<file path="src/rtl/run_ctrl.sv">
// run_ctrl: single-step / run / halt controller producing a processor clock-enable.
// Ports: Clk, Reset (sync, active-high), StepBtn, RunBtn (raw async buttons),
//        Halt (processor halted level), CpuEn (one-cycle enable pulse),
//        Running, Halted (state flags), InstrCount (saturating CpuEn count).
// Option: define RUN_CTRL_DEBOUNCE_EN to insert a DB_CYCLES debouncer per button.
module run_ctrl #(
    parameter int DB_CYCLES = 16,
    parameter int RUN_DIV   = 4,
    parameter int CNT_W     = 8
) (
    input  logic             Clk,
    input  logic             Reset,
    input  logic             StepBtn,
    input  logic             RunBtn,
    input  logic             Halt,
    output logic             CpuEn,
    output logic             Running,
    output logic             Halted,
    output logic [CNT_W-1:0] InstrCount
);

    localparam logic [1:0] S_PAUSE  = 2'd0;
    localparam logic [1:0] S_RUN    = 2'd1;
    localparam logic [1:0] S_HALTED = 2'd2;

    localparam logic [7:0]       DIV_LAST = 8'(RUN_DIV - 1);
    localparam logic [CNT_W-1:0] CNT_ONE  = 1;

    generate
        if (RUN_DIV < 2 || RUN_DIV > 255 || DB_CYCLES < 1) begin : g_bad_param
            $error("run_ctrl: illegal parameter value");
        end
    endgenerate

    // Synchronizers reset high so a button held through reset looks
    // already-pressed and cannot fire until released and pressed again.
    logic [1:0] step_sync;
    logic [1:0] run_sync;

    always_ff @(posedge Clk) begin
        if (Reset) begin
            step_sync <= 2'b11;
            run_sync  <= 2'b11;
        end else begin
            step_sync <= {step_sync[0], StepBtn};
            run_sync  <= {run_sync[0], RunBtn};
        end
    end

    logic step_lvl;
    logic run_lvl;

`ifdef RUN_CTRL_DEBOUNCE_EN
    localparam int             DBW     = $clog2(DB_CYCLES + 1);
    localparam logic [DBW-1:0] DB_LAST = DBW'(DB_CYCLES - 1);
    localparam logic [DBW-1:0] DB_ONE  = 1;

    logic           step_db;
    logic           run_db;
    logic [DBW-1:0] step_cnt;
    logic [DBW-1:0] run_cnt;

    // Output follows the input only after DB_CYCLES consecutive samples
    // that disagree with it; any agreeing sample restarts the count.
    always_ff @(posedge Clk) begin
        if (Reset) begin
            step_db  <= 1'b1;
            run_db   <= 1'b1;
            step_cnt <= '0;
            run_cnt  <= '0;
        end else begin
            if (step_sync[1] == step_db) begin
                step_cnt <= '0;
            end else if (step_cnt == DB_LAST) begin
                step_db  <= step_sync[1];
                step_cnt <= '0;
            end else begin
                step_cnt <= step_cnt + DB_ONE;
            end
            if (run_sync[1] == run_db) begin
                run_cnt <= '0;
            end else if (run_cnt == DB_LAST) begin
                run_db  <= run_sync[1];
                run_cnt <= '0;
            end else begin
                run_cnt <= run_cnt + DB_ONE;
            end
        end
    end

    assign step_lvl = step_db;
    assign run_lvl  = run_db;
`else
    assign step_lvl = step_sync[1];
    assign run_lvl  = run_sync[1];
`endif

    logic step_prev;
    logic run_prev;
    logic step_p;
    logic run_p;

    always_ff @(posedge Clk) begin
        if (Reset) begin
            step_prev <= 1'b1;
            run_prev  <= 1'b1;
        end else begin
            step_prev <= step_lvl;
            run_prev  <= run_lvl;
        end
    end

    assign step_p = step_lvl & ~step_prev;
    assign run_p  = run_lvl & ~run_prev;

    logic [1:0] state;
    logic [1:0] nxt_state;
    logic [7:0] div;
    logic [7:0] nxt_div;
    logic       nxt_en;

    // Halt dominates everything; in RUN the enable fires on the edge
    // that sees the divider at its terminal count.
    always_comb begin
        nxt_state = state;
        nxt_div   = div;
        nxt_en    = 1'b0;
        if (Halt) begin
            nxt_state = S_HALTED;
            nxt_div   = '0;
        end else begin
            unique case (state)
                S_PAUSE: begin
                    if (run_p) begin
                        nxt_state = S_RUN;
                        nxt_div   = '0;
                    end else if (step_p) begin
                        nxt_en = 1'b1;
                    end
                end
                S_RUN: begin
                    if (run_p) begin
                        nxt_state = S_PAUSE;
                        nxt_div   = '0;
                    end else if (div == DIV_LAST) begin
                        nxt_div = '0;
                        nxt_en  = 1'b1;
                    end else begin
                        nxt_div = div + 8'd1;
                    end
                end
                S_HALTED: begin
                    if (run_p) begin
                        nxt_state = S_PAUSE;
                    end
                end
                default: begin
                    nxt_state = S_PAUSE;
                    nxt_div   = '0;
                end
            endcase
        end
    end

    always_ff @(posedge Clk) begin
        if (Reset) begin
            state      <= S_PAUSE;
            div        <= '0;
            CpuEn      <= 1'b0;
            Running    <= 1'b0;
            Halted     <= 1'b0;
            InstrCount <= '0;
        end else begin
            state   <= nxt_state;
            div     <= nxt_div;
            CpuEn   <= nxt_en;
            Running <= (nxt_state == S_RUN);
            Halted  <= (nxt_state == S_HALTED);
            if (nxt_en && (InstrCount != '1)) begin
                InstrCount <= InstrCount + CNT_ONE;
            end
        end
    end

endmodule

</file>
<file path="config.mk">
export PLATFORM = ihp-sg13g2
export DESIGN_NAME = run_ctrl
export DESIGN_NICKNAME = d
export VERILOG_FILES = /design/src/rtl/run_ctrl.sv
export SDC_FILE = /design/constraint.sdc
export NUM_CORES = 1
export LEC_CHECK = 0
export BUFFER_PORTS_ARGS = -buffer_cell sg13g2_buf_4
export CORE_UTILIZATION = 36
export CTS_CLUSTER_DIAMETER = 120
export DETAILED_ROUTE_END_ITERATION = 10
export PLACE_DENSITY = 0.53
export SETUP_SLACK_MARGIN = 0.1
export SLEW_MARGIN = 20
export SYNTH_ARGS = -nofsm -noshare
export SYNTH_HDL_FRONTEND = slang
export SYNTH_SLANG_ARGS = --single-unit
</file>
<file path="constraint.sdc">
create_clock -name Clk -period 1.56 [get_ports Clk]
set_input_delay 0.312 -clock Clk [delete_from_list [all_inputs] [get_ports Clk]]
set_output_delay 0.312 -clock Clk [all_outputs]
set_load 0.02 [all_outputs]
</file>
<file path="ihp-sg13g2_excerpts/config.mk">
# Some lines of ihp-sg13g2/config.mk
# A value set with ?= is a default, which the design's own settings replace.
export DONT_USE_CELLS += \
sg13g2_lgcp_1 \
sg13g2_sighold \
sg13g2_slgcp_1 \
sg13g2_dfrbp_2
export CORE_MARGIN ?= 17.5
export PLACE_DENSITY ?= 0.65
export MIN_ROUTING_LAYER    ?= Metal2
export MAX_ROUTING_LAYER    ?= Metal5
</file>
<file path="ihp-sg13g2_excerpts/tech.lef">
# Some lines of ihp-sg13g2/lef/sg13g2_tech.lef
LAYER Metal2
  TYPE ROUTING ;
  DIRECTION VERTICAL ;
  PITCH 0.48 ;
  WIDTH 0.20 ;
END Metal2
LAYER Metal3
  TYPE ROUTING ;
  DIRECTION HORIZONTAL ;
  PITCH 0.42 ;
  WIDTH 0.20 ;
END Metal3
LAYER Metal4
  TYPE ROUTING ;
  DIRECTION VERTICAL ;
  PITCH 0.48 ;
  WIDTH 0.20 ;
END Metal4
LAYER Metal5
  TYPE ROUTING ;
  DIRECTION HORIZONTAL ;
  PITCH 0.42 ;
  WIDTH 0.20 ;
END Metal5
# Some lines of ihp-sg13g2/lef/sg13g2_stdcell.lef
SITE CoreSite
  CLASS CORE ;
  SIZE 0.48 BY 3.78 ;
END CoreSite
</file>
<file path="ihp-sg13g2_excerpts/setRC.tcl">
# Some lines of ihp-sg13g2/setRC.tcl
# Resistance in kohm and capacitance in pF, per um of wire. Final timing uses extracted values instead.
set_layer_rc -layer Metal2 -resistance 2.53519E-03 -capacitance 1.69121E-04
set_layer_rc -layer Metal3 -resistance 1.54329E-03 -capacitance 1.82832E-04
set_layer_rc -layer Metal4 -resistance 6.31424E-04 -capacitance 1.66454E-04
set_layer_rc -layer Metal5 -resistance 6.84051E-04 -capacitance 8.57431E-05
set_wire_rc -signal -resistance 2.07259E-03 -capacitance 1.73072E-04
set_wire_rc -clock -resistance 2.48603E-03 -capacitance 1.44812E-04
</file>
<file path="ihp-sg13g2_excerpts/cells.lib">
/* Excerpt of the cell library that the flow read, with its values unchanged. It holds, for a
   selection of cell families, the type with the most total area after synthesis (run 1). Some cells
   of the worst setup path after synthesis (run 1) are included. Some of that path's arcs have their
   delay table, with only the index points near the path's slews and loads. Of an arc's conditions,
   only those that set its delay on the path are kept. Other cells, attributes and tables are
   omitted. */
/* ihp-sg13g2/lib/sg13g2_stdcell_typ_1p20V_25C.lib */
library (sg13g2_stdcell_typ_1p20V_25C) {
  delay_model : table_lookup;
  capacitive_load_unit (1,pf);
  leakage_power_unit : "1pW";
  time_unit : "1ns";
  voltage_unit : "1V";
  nom_temperature : 25;
  nom_voltage : 1.2;
  operating_conditions (sg13g2_stdcell_typ_1p20V_25C) {
    process : 1;
    temperature : 25;
    voltage : 1.2;
  }
  lu_table_template (TIMING_DELAY_7x7ds1) {
    variable_1 : input_net_transition;
    variable_2 : total_output_net_capacitance;
  }
  cell (sg13g2_a21oi_1) {
    area : 9.072;
    cell_leakage_power : 114.477;
    pin (Y) {
      direction : "output";
      function : "!((A1*A2)+B1)";
    }
    pin (A1) {
      direction : "input";
      capacitance : 0.00301392;
    }
    pin (A2) {
      direction : "input";
      capacitance : 0.00304949;
    }
    pin (B1) {
      direction : "input";
      capacitance : 0.00287829;
    }
  }
  cell (sg13g2_a22oi_1) {
    area : 10.8486;
    pin (Y) {
      direction : "output";
      function : "!((A1*A2)+(B1*B2))";
      timing () {
        related_pin : "B1";
        timing_sense : negative_unate;
        timing_type : combinational;
        when : "(A1 * !A2)";
        cell_fall (TIMING_DELAY_7x7ds1) {
          index_1 ("0.0186, 0.0966, 0.174");
          index_2 ("0.001, 0.0234, 0.039");
          values ( \
            "0.0392895, 0.132523, 0.196442", \
            "0.0650739, 0.169775, 0.234439", \
            "0.0807496, 0.201356, 0.269038" \
          );
        }
      }
    }
    pin (A1) {
      direction : "input";
      capacitance : 0.00310361;
    }
    pin (A2) {
      direction : "input";
      capacitance : 0.00309569;
    }
    pin (B1) {
      direction : "input";
      capacitance : 0.00303787;
    }
    pin (B2) {
      direction : "input";
      capacitance : 0.00301539;
    }
  }
  cell (sg13g2_buf_4) {
    area : 14.5152;
    pin (X) {
      direction : "output";
      function : "A";
      timing () {
        related_pin : "A";
        timing_sense : positive_unate;
        timing_type : combinational;
        cell_fall (TIMING_DELAY_7x7ds1) {
          index_1 ("0.0186, 0.0966, 0.174");
          index_2 ("0.001, 0.0936");
          values ( \
            "0.0624446, 0.126646", \
            "0.0998451, 0.165055", \
            "0.124525, 0.191821" \
          );
        }
      }
    }
    pin (A) {
      direction : "input";
      capacitance : 0.00370215;
    }
  }
  cell (sg13g2_dfrbpq_1) {
    area : 48.9888;
    cell_leakage_power : 510.516;
    pin (Q) {
      direction : "output";
      function : "IQ";
    }
    pin (CLK) {
      direction : "input";
      capacitance : 0.00276968;
    }
    pin (D) {
      direction : "input";
      capacitance : 0.00141962;
    }
    pin (RESET_B) {
      direction : "input";
      capacitance : 0.00508666;
    }
    ff (IQ,IQN) {
      clear : "RESET_B'";
      clocked_on : "CLK";
      next_state : "D";
    }
  }
  cell (sg13g2_mux2_1) {
    area : 18.144;
    pin (X) {
      direction : "output";
      function : "(!S*A0)+(S*A1)";
      timing () {
        related_pin : "S";
        timing_sense : negative_unate;
        timing_type : combinational;
        when : "(A0 * !A1)";
        cell_fall (TIMING_DELAY_7x7ds1) {
          index_1 ("0.0186, 0.0966");
          index_2 ("0.001, 0.0234");
          values ( \
            "0.138607, 0.204684", \
            "0.171992, 0.237997" \
          );
        }
      }
    }
    pin (A0) {
      direction : "input";
      capacitance : 0.00278055;
    }
    pin (A1) {
      direction : "input";
      capacitance : 0.00288461;
    }
    pin (S) {
      direction : "input";
      capacitance : 0.00505031;
    }
  }
  cell (sg13g2_nor2b_1) {
    area : 9.072;
    pin (Y) {
      direction : "output";
      function : "!(A+!B_N)";
      timing () {
        related_pin : "A";
        timing_sense : negative_unate;
        timing_type : combinational;
        cell_rise (TIMING_DELAY_7x7ds1) {
          index_1 ("0.0186, 0.0966, 0.174");
          index_2 ("0.001, 0.0234, 0.039");
          values ( \
            "0.035322, 0.168088, 0.258256", \
            "0.0582541, 0.20336, 0.293643", \
            "0.0706163, 0.236802, 0.328509" \
          );
        }
      }
    }
    pin (A) {
      direction : "input";
      capacitance : 0.00292348;
    }
    pin (B_N) {
      direction : "input";
      capacitance : 0.00226593;
    }
  }
  cell (sg13g2_o21ai_1) {
    area : 9.072;
    cell_leakage_power : 126.64;
    pin (Y) {
      direction : "output";
      function : "!((A1+A2)*B1)";
    }
    pin (A1) {
      direction : "input";
      capacitance : 0.00337155;
    }
    pin (A2) {
      direction : "input";
      capacitance : 0.0033406;
    }
    pin (B1) {
      direction : "input";
      capacitance : 0.00320963;
    }
  }
  cell (sg13g2_or4_1) {
    area : 14.5152;
    pin (X) {
      direction : "output";
      function : "(A+B+C+D)";
      timing () {
        related_pin : "A";
        timing_sense : positive_unate;
        timing_type : combinational;
        cell_fall (TIMING_DELAY_7x7ds1) {
          index_1 ("0.0186, 0.0966, 0.174");
          index_2 ("0.001, 0.0234");
          values ( \
            "0.186325, 0.273292", \
            "0.21251, 0.299456", \
            "0.231399, 0.318971" \
          );
        }
      }
    }
    pin (A) {
      direction : "input";
      capacitance : 0.00258785;
    }
    pin (B) {
      direction : "input";
      capacitance : 0.00249715;
    }
    pin (C) {
      direction : "input";
      capacitance : 0.00246439;
    }
    pin (D) {
      direction : "input";
      capacitance : 0.00238229;
    }
  }
}
</file>
* Cells and area after synthesis (run 1), for the excerpt's cell types
** Instances and area
- dfrbpq_1 :: number 25, area of all instances 1224.7 um^2
- a21oi_1 :: number 12, area of all instances 108.9 um^2
- o21ai_1 :: number 10, area of all instances 90.7 um^2
- nor2b_1 :: number 4, area of all instances 36.3 um^2
- buf_4 :: number 2, area of all instances 29.0 um^2
- mux2_1 :: number 1, area of all instances 18.1 um^2
- or4_1 :: number 1, area of all instances 14.5 um^2
- a22oi_1 :: number 1, area of all instances 10.8 um^2
- other types (24) :: number 68, area of all instances 704.0 um^2
- all cells :: number 124, area of all instances 2237.1 um^2

* Slew, load and delay along the worst setup path after synthesis (run 1)
No wires, ideal clock.
** Start of the path
- Path kind :: register to register
- Launch clock arrival :: 0.0000 ns
** Arcs
- dfrbpq_1 :: timing arc CLK to Q, transitions rise to fall, slew at the input 0.0000 ns, fanout 5, load 0.0166 pF, arc delay 0.1834 ns
- or4_1 :: timing arc A to X, transitions fall to fall, slew at the input 0.0591 ns, fanout 1, load 0.0056 pF, arc delay 0.2179 ns
- nor4_2 :: timing arc C to Y, transitions fall to rise, slew at the input 0.0505 ns, fanout 3, load 0.0084 pF, arc delay 0.1458 ns
- a22oi_1 :: timing arc B1 to Y, transitions rise to fall, slew at the input 0.1384 ns, fanout 4, load 0.0108 pF, arc delay 0.1228 ns
- buf_4 :: timing arc A to X, transitions fall to fall, slew at the input 0.1014 ns, fanout 10, load 0.0290 pF, arc delay 0.1212 ns
- nor2b_1 :: timing arc A to Y, transitions fall to rise, slew at the input 0.0392 ns, fanout 1, load 0.0051 pF, arc delay 0.0662 ns
- mux2_1 :: timing arc S to X, transitions rise to fall, slew at the input 0.0643 ns, fanout 1, load 0.0014 pF, arc delay 0.1594 ns
** At the end point
- Arrival :: 1.0167 ns
- Data required time :: 1.4382 ns
- Setup slack :: 0.4214 ns

==> results.txt, run 1 <==
The run finished with clean final reports. The repair_antennas step left the layout with diodes totalling 0. The post-route netlist has 15.4% of its cells at a drive strength greater than 1. The logs give 4.00% for the combined global-route utilization of all metal layers and 9 for the pin count of the biggest net entering global routing.

The critical path is of the flip-flop to flip-flop type. The max-slew headroom at the worst pin was 86.8%; the area of combinational cells with multiple inputs was 925 um2. The total iterations of the first detailed-routing run was 4; the filler cell count was 384. In the final design database the tool counted 179 nets.

By count the netlist is led by 25 x sg13g2_dfrbpq_1, 12 x sg13g2_a21oi_1, 10 x sg13g2_o21ai_1. For this design, the slowest cell found on the critical path is sg13g2_or4_1. The run gives 1.37 ns as the critical path arrival. Along the worst path, the maximum fanout reaches 6. The die height is 114 um, and the clock-pin slew on the worst setup and hold paths is 0.05 ns. STA classifies the critical path startpoint as a flip-flop. The worst setup path is captured at a flip-flop.

The area growth from synthesis to layout is 21.7%. Yosys attributes the largest share of cell area to sg13g2_dfrbpq_1 55%, sg13g2_a21oi_1 4.9%, sg13g2_o21ai_1 4.1%, sg13g2_or3_1 2.8%, sg13g2_or2_1 2.8%. The boundary pin count came out at 16. Across the placement rows, the number of tap cells is 0. The first global-routing pass estimated 5.45 mm of wire.

In this run the power density over the cells is 427 nW/um2. Port buffering added 15 buffers. At the worst endpoint, the required time is 1.65 ns. By instance count, the leading cell after synthesis is sg13g2_dfrbpq_1. Sequential cells were found to cover 54.7% of the synthesized design area. The aggregate global routing overflow was 0; the final total power was 1.16 mW.

The count of placed standard cells in the final layout, fillers left out was 175. Before CTS, the worst setup slack after placement is 0.189 ns. Post-route clock skew: 0.00558 ns. The largest incremental delay on the critical path was 0.23 ns.

In the routed design, unresolved DRC markers number 0. The average instance area after synthesis is 18.0 um2, and the number of buffers added by the clock tree synthesis step is 5. The longest clock path from root to sink contains 2 buffers. The residual antenna-violating net count after detailed routing was 0. The actual slew at the worst max-slew pin is 0.331 ns, and the slack of the critical path is 0.279 ns.

Setup violations remaining at the end of the flow were counted as 0. Derived from the worst setup path, the maximum achievable clock frequency is 781 MHz. The share of the clock period used by the worst path works out to 82.1%.

The tools report the register area as 1220 um2. The root buffer selected by CTS was sg13g2_buf_4. The tools report the initial detailed-routing violation count as 73. Across the VDD grid, the largest voltage drop is 2.59 mV. The run gives 37.8% as the initial core utilization.

The most used flip-flop cell after synthesis is sg13g2_dfrbpq_1. Synthesis instantiated 32 different standard cells from the library. The floorplan has 20 rows.

TritonCTS built the clock tree. The floorplan step set the die width to 114 um. The run gives 0.20 ns as the clock latency on the worst-skew pair. The routed wirelength normalized by instance count works out to 19.1 um. Setup repair after global routing left no endpoint under its margin. For the number of max-slew violations in the final report, the log shows 0. Summed over its instances, the top area cell type makes up 54.7% of the synthesized netlist area. Synthesis produced 124 cells.

Counting every sink on the clock net gives 25. Across the run, the number of max-cap violations was 0. Including well taps, the total number of placed cells is 163. The floorplan step defined a die boundary enclosing 13000 um2. In this run the static leakage power is 206 nW. The final critical path time including I/O delays and setup came out at 1.28 ns. The number of max-fanout violations in the final report is 0. The leading area contributor after synthesis was sg13g2_dfrbpq_1. The total vias in the final route was 953. The number of global-route vias before repair is 881, and the placed wire-length estimate after detailed placement is 2.56 mm. For this block, the routed nets add up to 3.35 mm of wire.

CTS built an H-tree with a depth of 2. The worst min-delay path class was input port to flip-flop. The synthesized netlist occupies a cell area of 2240 um2. Measured on the finished design, the core utilization comes to 46.0%.

The run gives 5910 um2 as the floorplan core area. The logs give 1 for the number of warning messages in the yosys log and 0 for the hold violation count in the final report. The initial antenna violation count is 0, and the setup TNS is 0 ns. Dividing the detail-routed via count by the number of cells gives 5.45. The signal on the critical path passes through or4_1, nor4_2, a22oi_1, buf_4, buf_1, nor2b_1, mux2_1.

The synthesized design contains 25 register bits. After clock tree synthesis, the repair step resized 0 gates. The congestion estimate from routability-driven global placement came to 0.486.
critical path, delay by kind of cell, from the launching register on:
| kind | cells | cell delay (ns) |
|---|---|---|
| simple gates | 3 | 0.49 |
| buf+inv | 2 | 0.23 |
| flops | 1 | 0.22 |
| mux | 1 | 0.17 |
| compound gates | 1 | 0.09 |
layout make-up:
| cell class | instances | share of cell area (%) |
|---|---|---|
| clock buffer | 5 | 2.66 |
| clock inverter | 3 | 0.600 |
| inverter | 5 | 0.999 |
| multi-input combinational | 90 | 34.0 |
| sequential | 25 | 45.0 |
| tie | 25 | 6.66 |
| timing repair buffer | 22 | 10.1 |
cell families after synthesis:
group / share of synthesized area [%]
AO/OA/AOI/OAI: 11.2
XOR/XNOR: 2.60
AND/OR/NAND/NOR: 26.8
flip-flops: 54.7
multiplexers: 0.811
buffers and inverters: 3.57
other: 0.324
power by group:
group / total, mW / internal [mW] / switching, mW
sequential: 0.860 / 0.857 / 0.00340
clock: 0.264 / 0.124 / 0.140
combinational: 0.0386 / 0.0154 / 0.0232
flip-flops by register name (all words and copies together) (netlist names):
name / flops
CpuEn: 1
Running: 1
div: 8
step_sync: 2
run_prev: 1
step_prev: 1
Halted: 1
run_sync: 2
InstrCount: 8
placed cells by master (no fill, tap or decap):
cell	count
sg13g2_or4_1	1
sg13g2_or3_1	5
sg13g2_and4_1	1
sg13g2_nor2b_2	1
sg13g2_or2_2	1
sg13g2_a21o_1	2
sg13g2_buf_4	21
sg13g2_o21ai_1	10
sg13g2_a221oi_1	1
sg13g2_nor4_2	1
sg13g2_or2_1	7
sg13g2_nor4_1	3
sg13g2_tiehi	25
sg13g2_nand3_1	5
sg13g2_nand4_1	4
sg13g2_a21oi_1	12
sg13g2_nor3_1	4
sg13g2_mux2_1	1
sg13g2_xor2_1	3
sg13g2_buf_1	6
sg13g2_inv_1	8
sg13g2_or4_2	1
sg13g2_nor2b_1	4
sg13g2_nand3b_1	2
sg13g2_nand2_1	4
sg13g2_xnor2_1	1
sg13g2_dfrbpq_1	25
sg13g2_nor2_1	8
sg13g2_or3_2	2
sg13g2_nand2b_1	1
sg13g2_and2_1	4
sg13g2_a22oi_1	1
stage by stage:
step                hold WS, ns  area (um2)
floorplan                 0.266        2410
global placement          0.269        2600
detailed placement        0.271        2600
CTS                       0.247        2690
global route              0.259        2720
finish                    0.260        2720
path summary, 6_finish.rpt:
kind,slack (ns),to,startpoint,cells past startpoint
worst max-delay path,0.28,InstrCount[0],div[3],7
worst min-delay path,0.26,Halted,Reset,2
worst max register to register,0.28,InstrCount[0],div[3],7
worst min register to register,0.29,run_sync[1],run_sync[0],1
routing by layer:
| layer | GRT usage, % | wire length, um |
|---|---|---|
| Metal5 | 0 | 0 |
| Metal4 | 0.113 | 105 |
| Metal3 | 6.11 | 1360 |
| Metal2 | 10.3 | 1890 |
what timing repair did:
action | in CTS | in global routing
setup buffers | 0 | 4
setup endpoints to repair | 0 | 4
hold buffers | 0 | 0
Note: power is estimated with default switching activity, not from simulation.
==> run 2: changes to the inputs <==
- PLACE_DENSITY: 0.53 -> 0.55
- clock period: 1.56 -> 1.05 ns (I/O delays scaled with it)
==> run 2 against run 1 <==
Compared with the run above:
- the run now ends with setup timing unresolved
- largest power group unchanged
- clock power is 52% higher
- setup slack worse by 0.36 ns
- final cell count rose by 21%
- die area is the same
- non-clock buffer count up 37
- total power grew 51%
- hold slack got worse by 0.066 ns
- critical path depth unchanged
- cell area rose by 13%
- register-to-register slack worse by 0.36 ns
- wire length increased by 18%
==> results.txt, run 2 (synthesized netlist as in run 1, its figures left out) <==
The flow ran to the end, but the final reports show violations. The final reports fail on setup timing. The number of antenna repair diodes is 0 (unchanged), and the maximum fanout along the worst path is 5 (was 6). The tools report the terminating pin of the worst hold path as step_sync[0] (was Halted). The number of global-route vias before repair was 1131 (was 881). For the number of buffers added by the clock tree synthesis step, the log shows 5 (unchanged). Top flop regs: InstrCount (8), div (8) (unchanged). The global placement routability congestion is 0.476 (was 0.486).

The run gives -0.0788 ns (was 0.189 ns) as the minimum setup slack after placement. Capture instance of the worst register-to-register path: InstrCount[4] (was InstrCount[0]). Worst min-delay path class: input port to flip-flop (unchanged).

The run gives 1.75 mW (was 1.16 mW) as the final total power. The placed cell area is 2820 um2 (was 2600 um2). The post-route clock skew was 0.00686 ns (was 0.00558 ns). The number of clock sinks is 25 (unchanged). The power density over cell area was 571 nW/um2 (was 427 nW/um2). The logs give 3.96 mm (was 3.35 mm) for the detailed-route wire length and 0 (unchanged) for the residual antenna-violating net count after detailed routing. Area of the die: 13000 um2 (unchanged). The start-to-end type of the worst setup path was flip-flop to flip-flop (unchanged).

Highest-count cells in the layout ignoring fill and taps: 30 x sg13g2_buf_1, 25 x sg13g2_tiehi, 20 x sg13g2_buf_4 (was 25 x sg13g2_dfrbpq_1, 25 x sg13g2_tiehi, 21 x sg13g2_buf_4). For the number of placement rows, the log shows 20 (unchanged). The logs give 0 (unchanged) for the aggregate global routing overflow and 2 (unchanged) for the level count of the clock H-tree.

The final critical path time including I/O delays and setup was 1.13 ns (was 1.28 ns); the floorplan core area was 5910 um2 (unchanged). The tools report the static leakage power as 191 nW (was 206 nW). The fraction of layout instances using a drive strength above 1 came out at 25.9% (was 15.4%). The area added between synthesis and finish works out to 37.2% (was 21.7%).

Critical path arrival: 1.22 ns (was 1.37 ns). The number of cells on the worst hold path came out at 2 (unchanged). The tools report the startpoint type of the worst setup path as a flip-flop (unchanged). The routed wirelength normalized by instance count came out at 18.7 um (was 19.1 um). The run gives 4.73% (was 4.00%) as the combined global-route utilization of all metal layers.

Setup repair after global routing could not meet its margin everywhere. Clock-pin slew on the worst setup and hold paths: 0.05 ns (about the same). Die height: 114 um (unchanged). The deepest clock path buffer count is 2 (unchanged). Number of buffers inserted by hold repair at cts: 0 (unchanged).

Post-detailed-route via-to-cell ratio: 5.17 (was 5.45). The root buffer selected by CTS was sg13g2_buf_4 (unchanged). Clock latency on the worst-skew pair: 0.20 ns (about the same). The tools report the critical register-to-register path startpoint as div[6] (was div[3]).

The total vias in the final route is 1095 (was 953), and the wire length of the first global-routing pass is 6.62 mm (was 5.45 mm). The initial core utilization was 37.8% (unchanged); the total length of routed Metal4 wires was 64 um (was 105 um). The logs give 0 (unchanged) for the max-capacitance violation count and 3070 um2 (was 2720 um2) for the finished layout cell area. The final standard cell utilization of the core was 51.9% (was 46.0%). Final count of negative-setup-slack endpoints: 11 (was 0). The leading cell type in the layout, fill and taps excluded was sg13g2_buf_1.

The number of nets at the end of the flow came out at 216 (was 179). The tools report the boundary pin count as 16 (unchanged). The actual slew at the worst max-slew pin works out to 0.207 ns (was 0.331 ns).

The hold violation count in the final report is 0 (unchanged). The die width was 114 um (unchanged). The tools report the number of max-fanout violations in the final report as 0 (unchanged). The max-slew headroom at the worst pin is 91.7% (was 86.8%). Initial antenna violation count: 0 (unchanged). The Metal2 routed wirelength after detailed routing was 2.41 mm (was 1.89 mm). The maximum VDD drop was 7.21 mV (was 2.59 mV). The required time at the endpoint of the critical path is 1.13 ns (was 1.65 ns). Sort of element at the end of the critical path: a flip-flop (unchanged). Initial detailed-routing violation count: 73 (unchanged). The tools report the launch instance of the worst min-delay path as StepBtn (was Reset). The run gives -0.08 ns (was 0.28 ns) as the internal reg-to-reg setup slack.

The count of placed standard cells in the final layout, fillers left out is 212 (was 175). The number of cells on the worst reg-to-reg path is 7 (unchanged), and the fmax is 881 MHz (was 781 MHz). The port buffer count is 15 (unchanged), and the well-tap cell count is 0 (unchanged).

The pin count of the biggest net entering global routing was 9 (unchanged). The slack of the critical path is -0.0847 ns (was 0.279 ns), and the DRC violation count after routing is 0 (unchanged). The setup TNS is -0.433 ns (was 0 ns). The worst-case hold slack is 0.194 ns (was 0.260 ns), and the number of max-slew violations in the final report is 0 (unchanged).

The placed wire-length estimate after detailed placement was 2.95 mm (was 2.56 mm). For the routed length on Metal3, the log shows 1.49 mm (was 1.36 mm). The total iterations of the first detailed-routing run was 4 (unchanged).

Share of the clock period used by the worst path: 108% (was 82.1%). TritonCTS built the clock tree. The tools report the total placed cells including tap cells as 191 (was 163).
[run 2: timing repair]
item,CTS,global route
setup buffers,11,2
resized for setup,12,5
cloned,0,0
hold endpoints to repair,0,0
pin swaps,11,8
setup endpoints to repair,17,18
[run 2: worst max-delay path by stage]
stage                      from            end  slack [ns]
global placement    run_sync[1]         div[6]       -0.06
finish                   div[6]  InstrCount[4]       -0.08
floorplan                div[6]  InstrCount[0]       -0.03
global route             div[6]  InstrCount[4]       -0.17
CTS                      div[6]  InstrCount[4]       -0.08
detailed placement  run_sync[1]         div[6]       -0.08
[run 2: power breakdown]
part	internal (mW)	switching (mW)
Clock	0.185	0.217
Combinational	0.0327	0.0418
Sequential	1.27	0.00287
[run 2: worst max-delay path, cell delays in order (launching register included)]
cell and delay (ns):
sg13g2_dfrbpq_2 0.19, sg13g2_or4_1 0.21, sg13g2_nor4_2 0.13, sg13g2_a22oi_1 0.12, sg13g2_buf_2 0.12, sg13g2_buf_2 0.08
sg13g2_o21ai_1 0.11, sg13g2_a21oi_2 0.07
[run 2: routing by layer]
layer / track usage [%] / up-vias / part of all wire (%)
Metal1: - / 609 / -
Metal5: 0 / - / 0
Metal3: 6.68 / 17 / 38
Metal2: 13.0 / 469 / 61
Metal4: 0 / 0 / 1.6
[run 2: final cells by class]
cell class                 count  area (um2)
inverter                       5        27.2
fill                         353        2840
clock inverter                 3        16.3
tie                           25         181
timing repair buffer          59         562
clock buffer                   5        72.6
multi-input combinational     90         974
sequential                    25        1240
==> run 3: changes to the inputs <==
- PLACE_DENSITY: 0.55 -> 0.58
- clock period: 1.05 -> 1.3 ns (I/O delays scaled with it)
==> run 3 against run 2 <==
Compared with the run above:
- largest cell class unchanged
- hold slack improved by 0.028 ns
- the flow now finishes without violations
- largest power group unchanged
- via count is 9.4% lower
- die area stayed put
==> results.txt, run 3 (synthesized netlist as in run 1, its figures left out) <==
The power density over cell area is 499 nW/um2 (was 571 nW/um2). The startpoint type of the worst setup path was a flip-flop (unchanged). The switching fraction of total power was 14.7% (was 14.9%). Setup repair after global routing could not meet its margin everywhere. The well-tap cell count came out at 0 (unchanged).

The tools report the number of nets at the end of the flow as 188 (was 216). The number of buffers added by the clock tree synthesis step was 5 (unchanged); the static leakage power was 204 nW (was 191 nW). For the max-capacitance violation count, the log shows 0 (unchanged). Boundary pin count: 16 (unchanged). The run finished with clean final reports. Largest incremental delay on the critical path: 0.21 ns (about the same).

For the clock latency on the worst-skew pair, the log shows 0.20 ns (about the same). The run gives 23.0% (was 22.9%) as the part of the power in the clock network. For the global placement routability congestion, the log shows 0.475 (was 0.476). The setup TNS is 0 ns (was -0.433 ns). The launch instance of the worst min-delay path is Reset (was StepBtn). For the hold violation count in the final report, the log shows 0 (unchanged).

The final critical path time including I/O delays and setup came out at 1.13 ns (about the same). Capture instance of the worst register-to-register path: InstrCount[2] (was InstrCount[4]). The max-slew headroom at the worst pin is 87.5% (was 91.7%).

The sequential power share came out at 73.5% (was 72.8%). The detailed-route wire length is 3.62 mm (was 3.96 mm), and the residual antenna-violating net count after detailed routing is 0 (unchanged). The run gives 1.40 mW (was 1.75 mW) as the final total power.

The internal reg-to-reg setup slack is 0.17 ns (was -0.08 ns), and the total iterations of the first detailed-routing run is 4 (unchanged). The final count of negative-setup-slack endpoints is 0 (was 11). The tools report the initial antenna violation count as 0 (unchanged).

The run gives 1.37 ns (was 1.13 ns) as the required time at the endpoint of the critical path. The tools report the terminating pin of the worst hold path as Halted (was step_sync[0]). The maximum fanout along the worst path was 6 (was 5); the number of global-route vias before repair was 981 (was 1131). The critical path depth in cells was 6 (was 7).

The area of the die was 13000 um2 (unchanged); the combined global-route utilization of all metal layers was 4.11% (was 4.73%). The deepest clock path buffer count was 2 (unchanged). The initial core utilization was 37.8% (unchanged); the area added between synthesis and finish was 25.9% (was 37.2%). The fmax came out at 882 MHz (was 881 MHz). The actual slew at the worst max-slew pin works out to 0.314 ns (was 0.207 ns). The root buffer selected by CTS was sg13g2_buf_4 (unchanged). The number of cells on the worst reg-to-reg path is 6 (was 7). Highest-count cells in the layout ignoring fill and taps: 25 x sg13g2_tiehi, 22 x sg13g2_dfrbpq_1, 21 x sg13g2_buf_4 (was 30 x sg13g2_buf_1, 25 x sg13g2_tiehi, 20 x sg13g2_buf_4). The start-to-end type of the worst setup path was flip-flop to flip-flop (unchanged). Post-detailed-route via-to-cell ratio: 5.39 (was 5.17). Leading cell type in the layout, fill and taps excluded: sg13g2_tiehi (was sg13g2_buf_1). The aggregate global routing overflow was 0 (unchanged); the worst path buffer plus inverter count was 1 (was 2).

TritonCTS built the clock tree. Number of max-slew violations in the final report: 0 (unchanged). The die width works out to 114 um (unchanged).

The critical path arrival was 1.20 ns (was 1.22 ns). Total vias in the final route: 992 (was 1095). Worst-path cell chain: or4_1, nor4_2, a22oi_1, buf_2, or3_1, a21oi_1 (was or4_1, nor4_2, a22oi_1, buf_2, buf_2, o21ai_1, a21oi_2). The switching power of the nets is 206 uW (was 262 uW), and the port buffer count is 15 (unchanged). The tools report the critical register-to-register path startpoint as div[4] (was div[6]). The logs give 20 (unchanged) for the number of placement rows and 0 (unchanged) for the number of max-fanout violations in the final report.

The tools report the part of the power in combinational logic as 3.6% (was 4.3%). The clock-pin slew on the worst setup and hold paths was 0.05 ns (about the same); the maximum VDD drop was 5.97 mV (was 7.21 mV). The number of clock sinks was 25 (unchanged); the initial detailed-routing violation count was 45 (was 73). The worst min-delay path class was input port to flip-flop (unchanged). The cell family with the largest share of critical-path delay was simple AND/OR/NAND/NOR gates (unchanged). The run gives 0.00403 ns (was 0.00686 ns) as the post-route clock skew. The tools report the wire length of the first global-routing pass as 5.77 mm (was 6.62 mm). The tools report the placed wire-length estimate after detailed placement as 2.63 mm (was 2.95 mm). The worst-path cell with the longest stage delay was sg13g2_or4_1 (unchanged). The routed wirelength normalized by instance count was 19.7 um (was 18.7 um).

Top flop regs: InstrCount (8), div (8) (unchanged). Pin count of the biggest net entering global routing: 9 (unchanged). The number of cells on the worst hold path works out to 2 (unchanged).

The fraction of layout instances using a drive strength above 1 is 19.6% (was 25.9%), and the number of antenna repair diodes is 0 (unchanged). The DRC violation count after routing is 0 (unchanged). The run gives 0.222 ns (was 0.194 ns) as the worst-case hold slack. The sort of element at the end of the critical path is a flip-flop (unchanged). The level count of the clock H-tree was 2 (unchanged); the share of the clock period used by the worst path was 87.2% (was 108%). The die height is 114 um (unchanged), and the number of buffers inserted by hold repair at cts is 0 (unchanged). The internal power consumption is 1.20 mW (was 1.49 mW). The floorplan core area was 5910 um2 (unchanged).
## run 3: changes by cell type in the layout (fill, tap and decap cells not counted), sizes merged
| cell | before | now |
|---|---|---|
| buf | 64 | 36 |
## run 3: worst max-delay path by stage
stage | startpoint | end | slack (ns)
after global placement | div[3] | InstrCount[5] | 0.11
final | div[4] | InstrCount[2] | 0.17
after floorplan | div[3] | InstrCount[0] | 0.16
after global routing | div[3] | InstrCount[1] | 0.08
after CTS | div[4] | InstrCount[4] | 0.10
after detailed placement | div[3] | InstrCount[4] | 0.08
## run 3: power by group through the flow
stage / sequential, mW / clock [mW] / combinational [mW]
2_1_floorplan: 1.05 / 0 / 0.0305
3_3_place_gp: 1.05 / 0 / 0.0466
3_5_place_dp: 1.05 / 0 / 0.0476
4_1_cts: 1.03 / 0.339 / 0.0486
5_1_grt: 1.03 / 0.371 / 0.0565
6_report: 1.03 / 0.322 / 0.0499
## run 3: final cells by class
| class | instances | area [um2] |
|---|---|---|
| flip-flops and latches | 25 | 1230 |
| tie cells | 25 | 181 |
| inverters | 5 | 27.2 |
| repair buffers | 31 | 348 |
| clock inverters | 3 | 16.3 |
| fillers | 366 | 3100 |
| clock buffers | 5 | 72.6 |
| multi-input cells | 90 | 940 |
## run 3: timing repair
item | in CTS | in global routing
pin swaps | 1 | 6
endpoints found under the setup margin | 6 | 8
gates cloned | 0 | 0
setup buffers | 4 | 4
resized for setup | 3 | 4
## run 3: layer usage
metal   vias up  wire length [um]  global-route usage [%]  part of all wire (%)
Metal5        -                 0                       0                     0
Metal4        0                21                       0                  0.58
Metal3        4              1470                    6.28                    40
Metal2      437              2130                    10.7                    59
Metal1      551                 -                       -                     -
## run 3: stage by stage
stage	util, %	std cells	worst slack, ns	cell area (um2)
floorplan	-	148	0.161	2410
global placement	44.6	168	0.110	2640
detailed placement	44.6	168	0.0776	2640
CTS	46.7	180	0.105	2760
global route	47.6	184	0.0845	2820
finish	47.6	184	0.166	2820
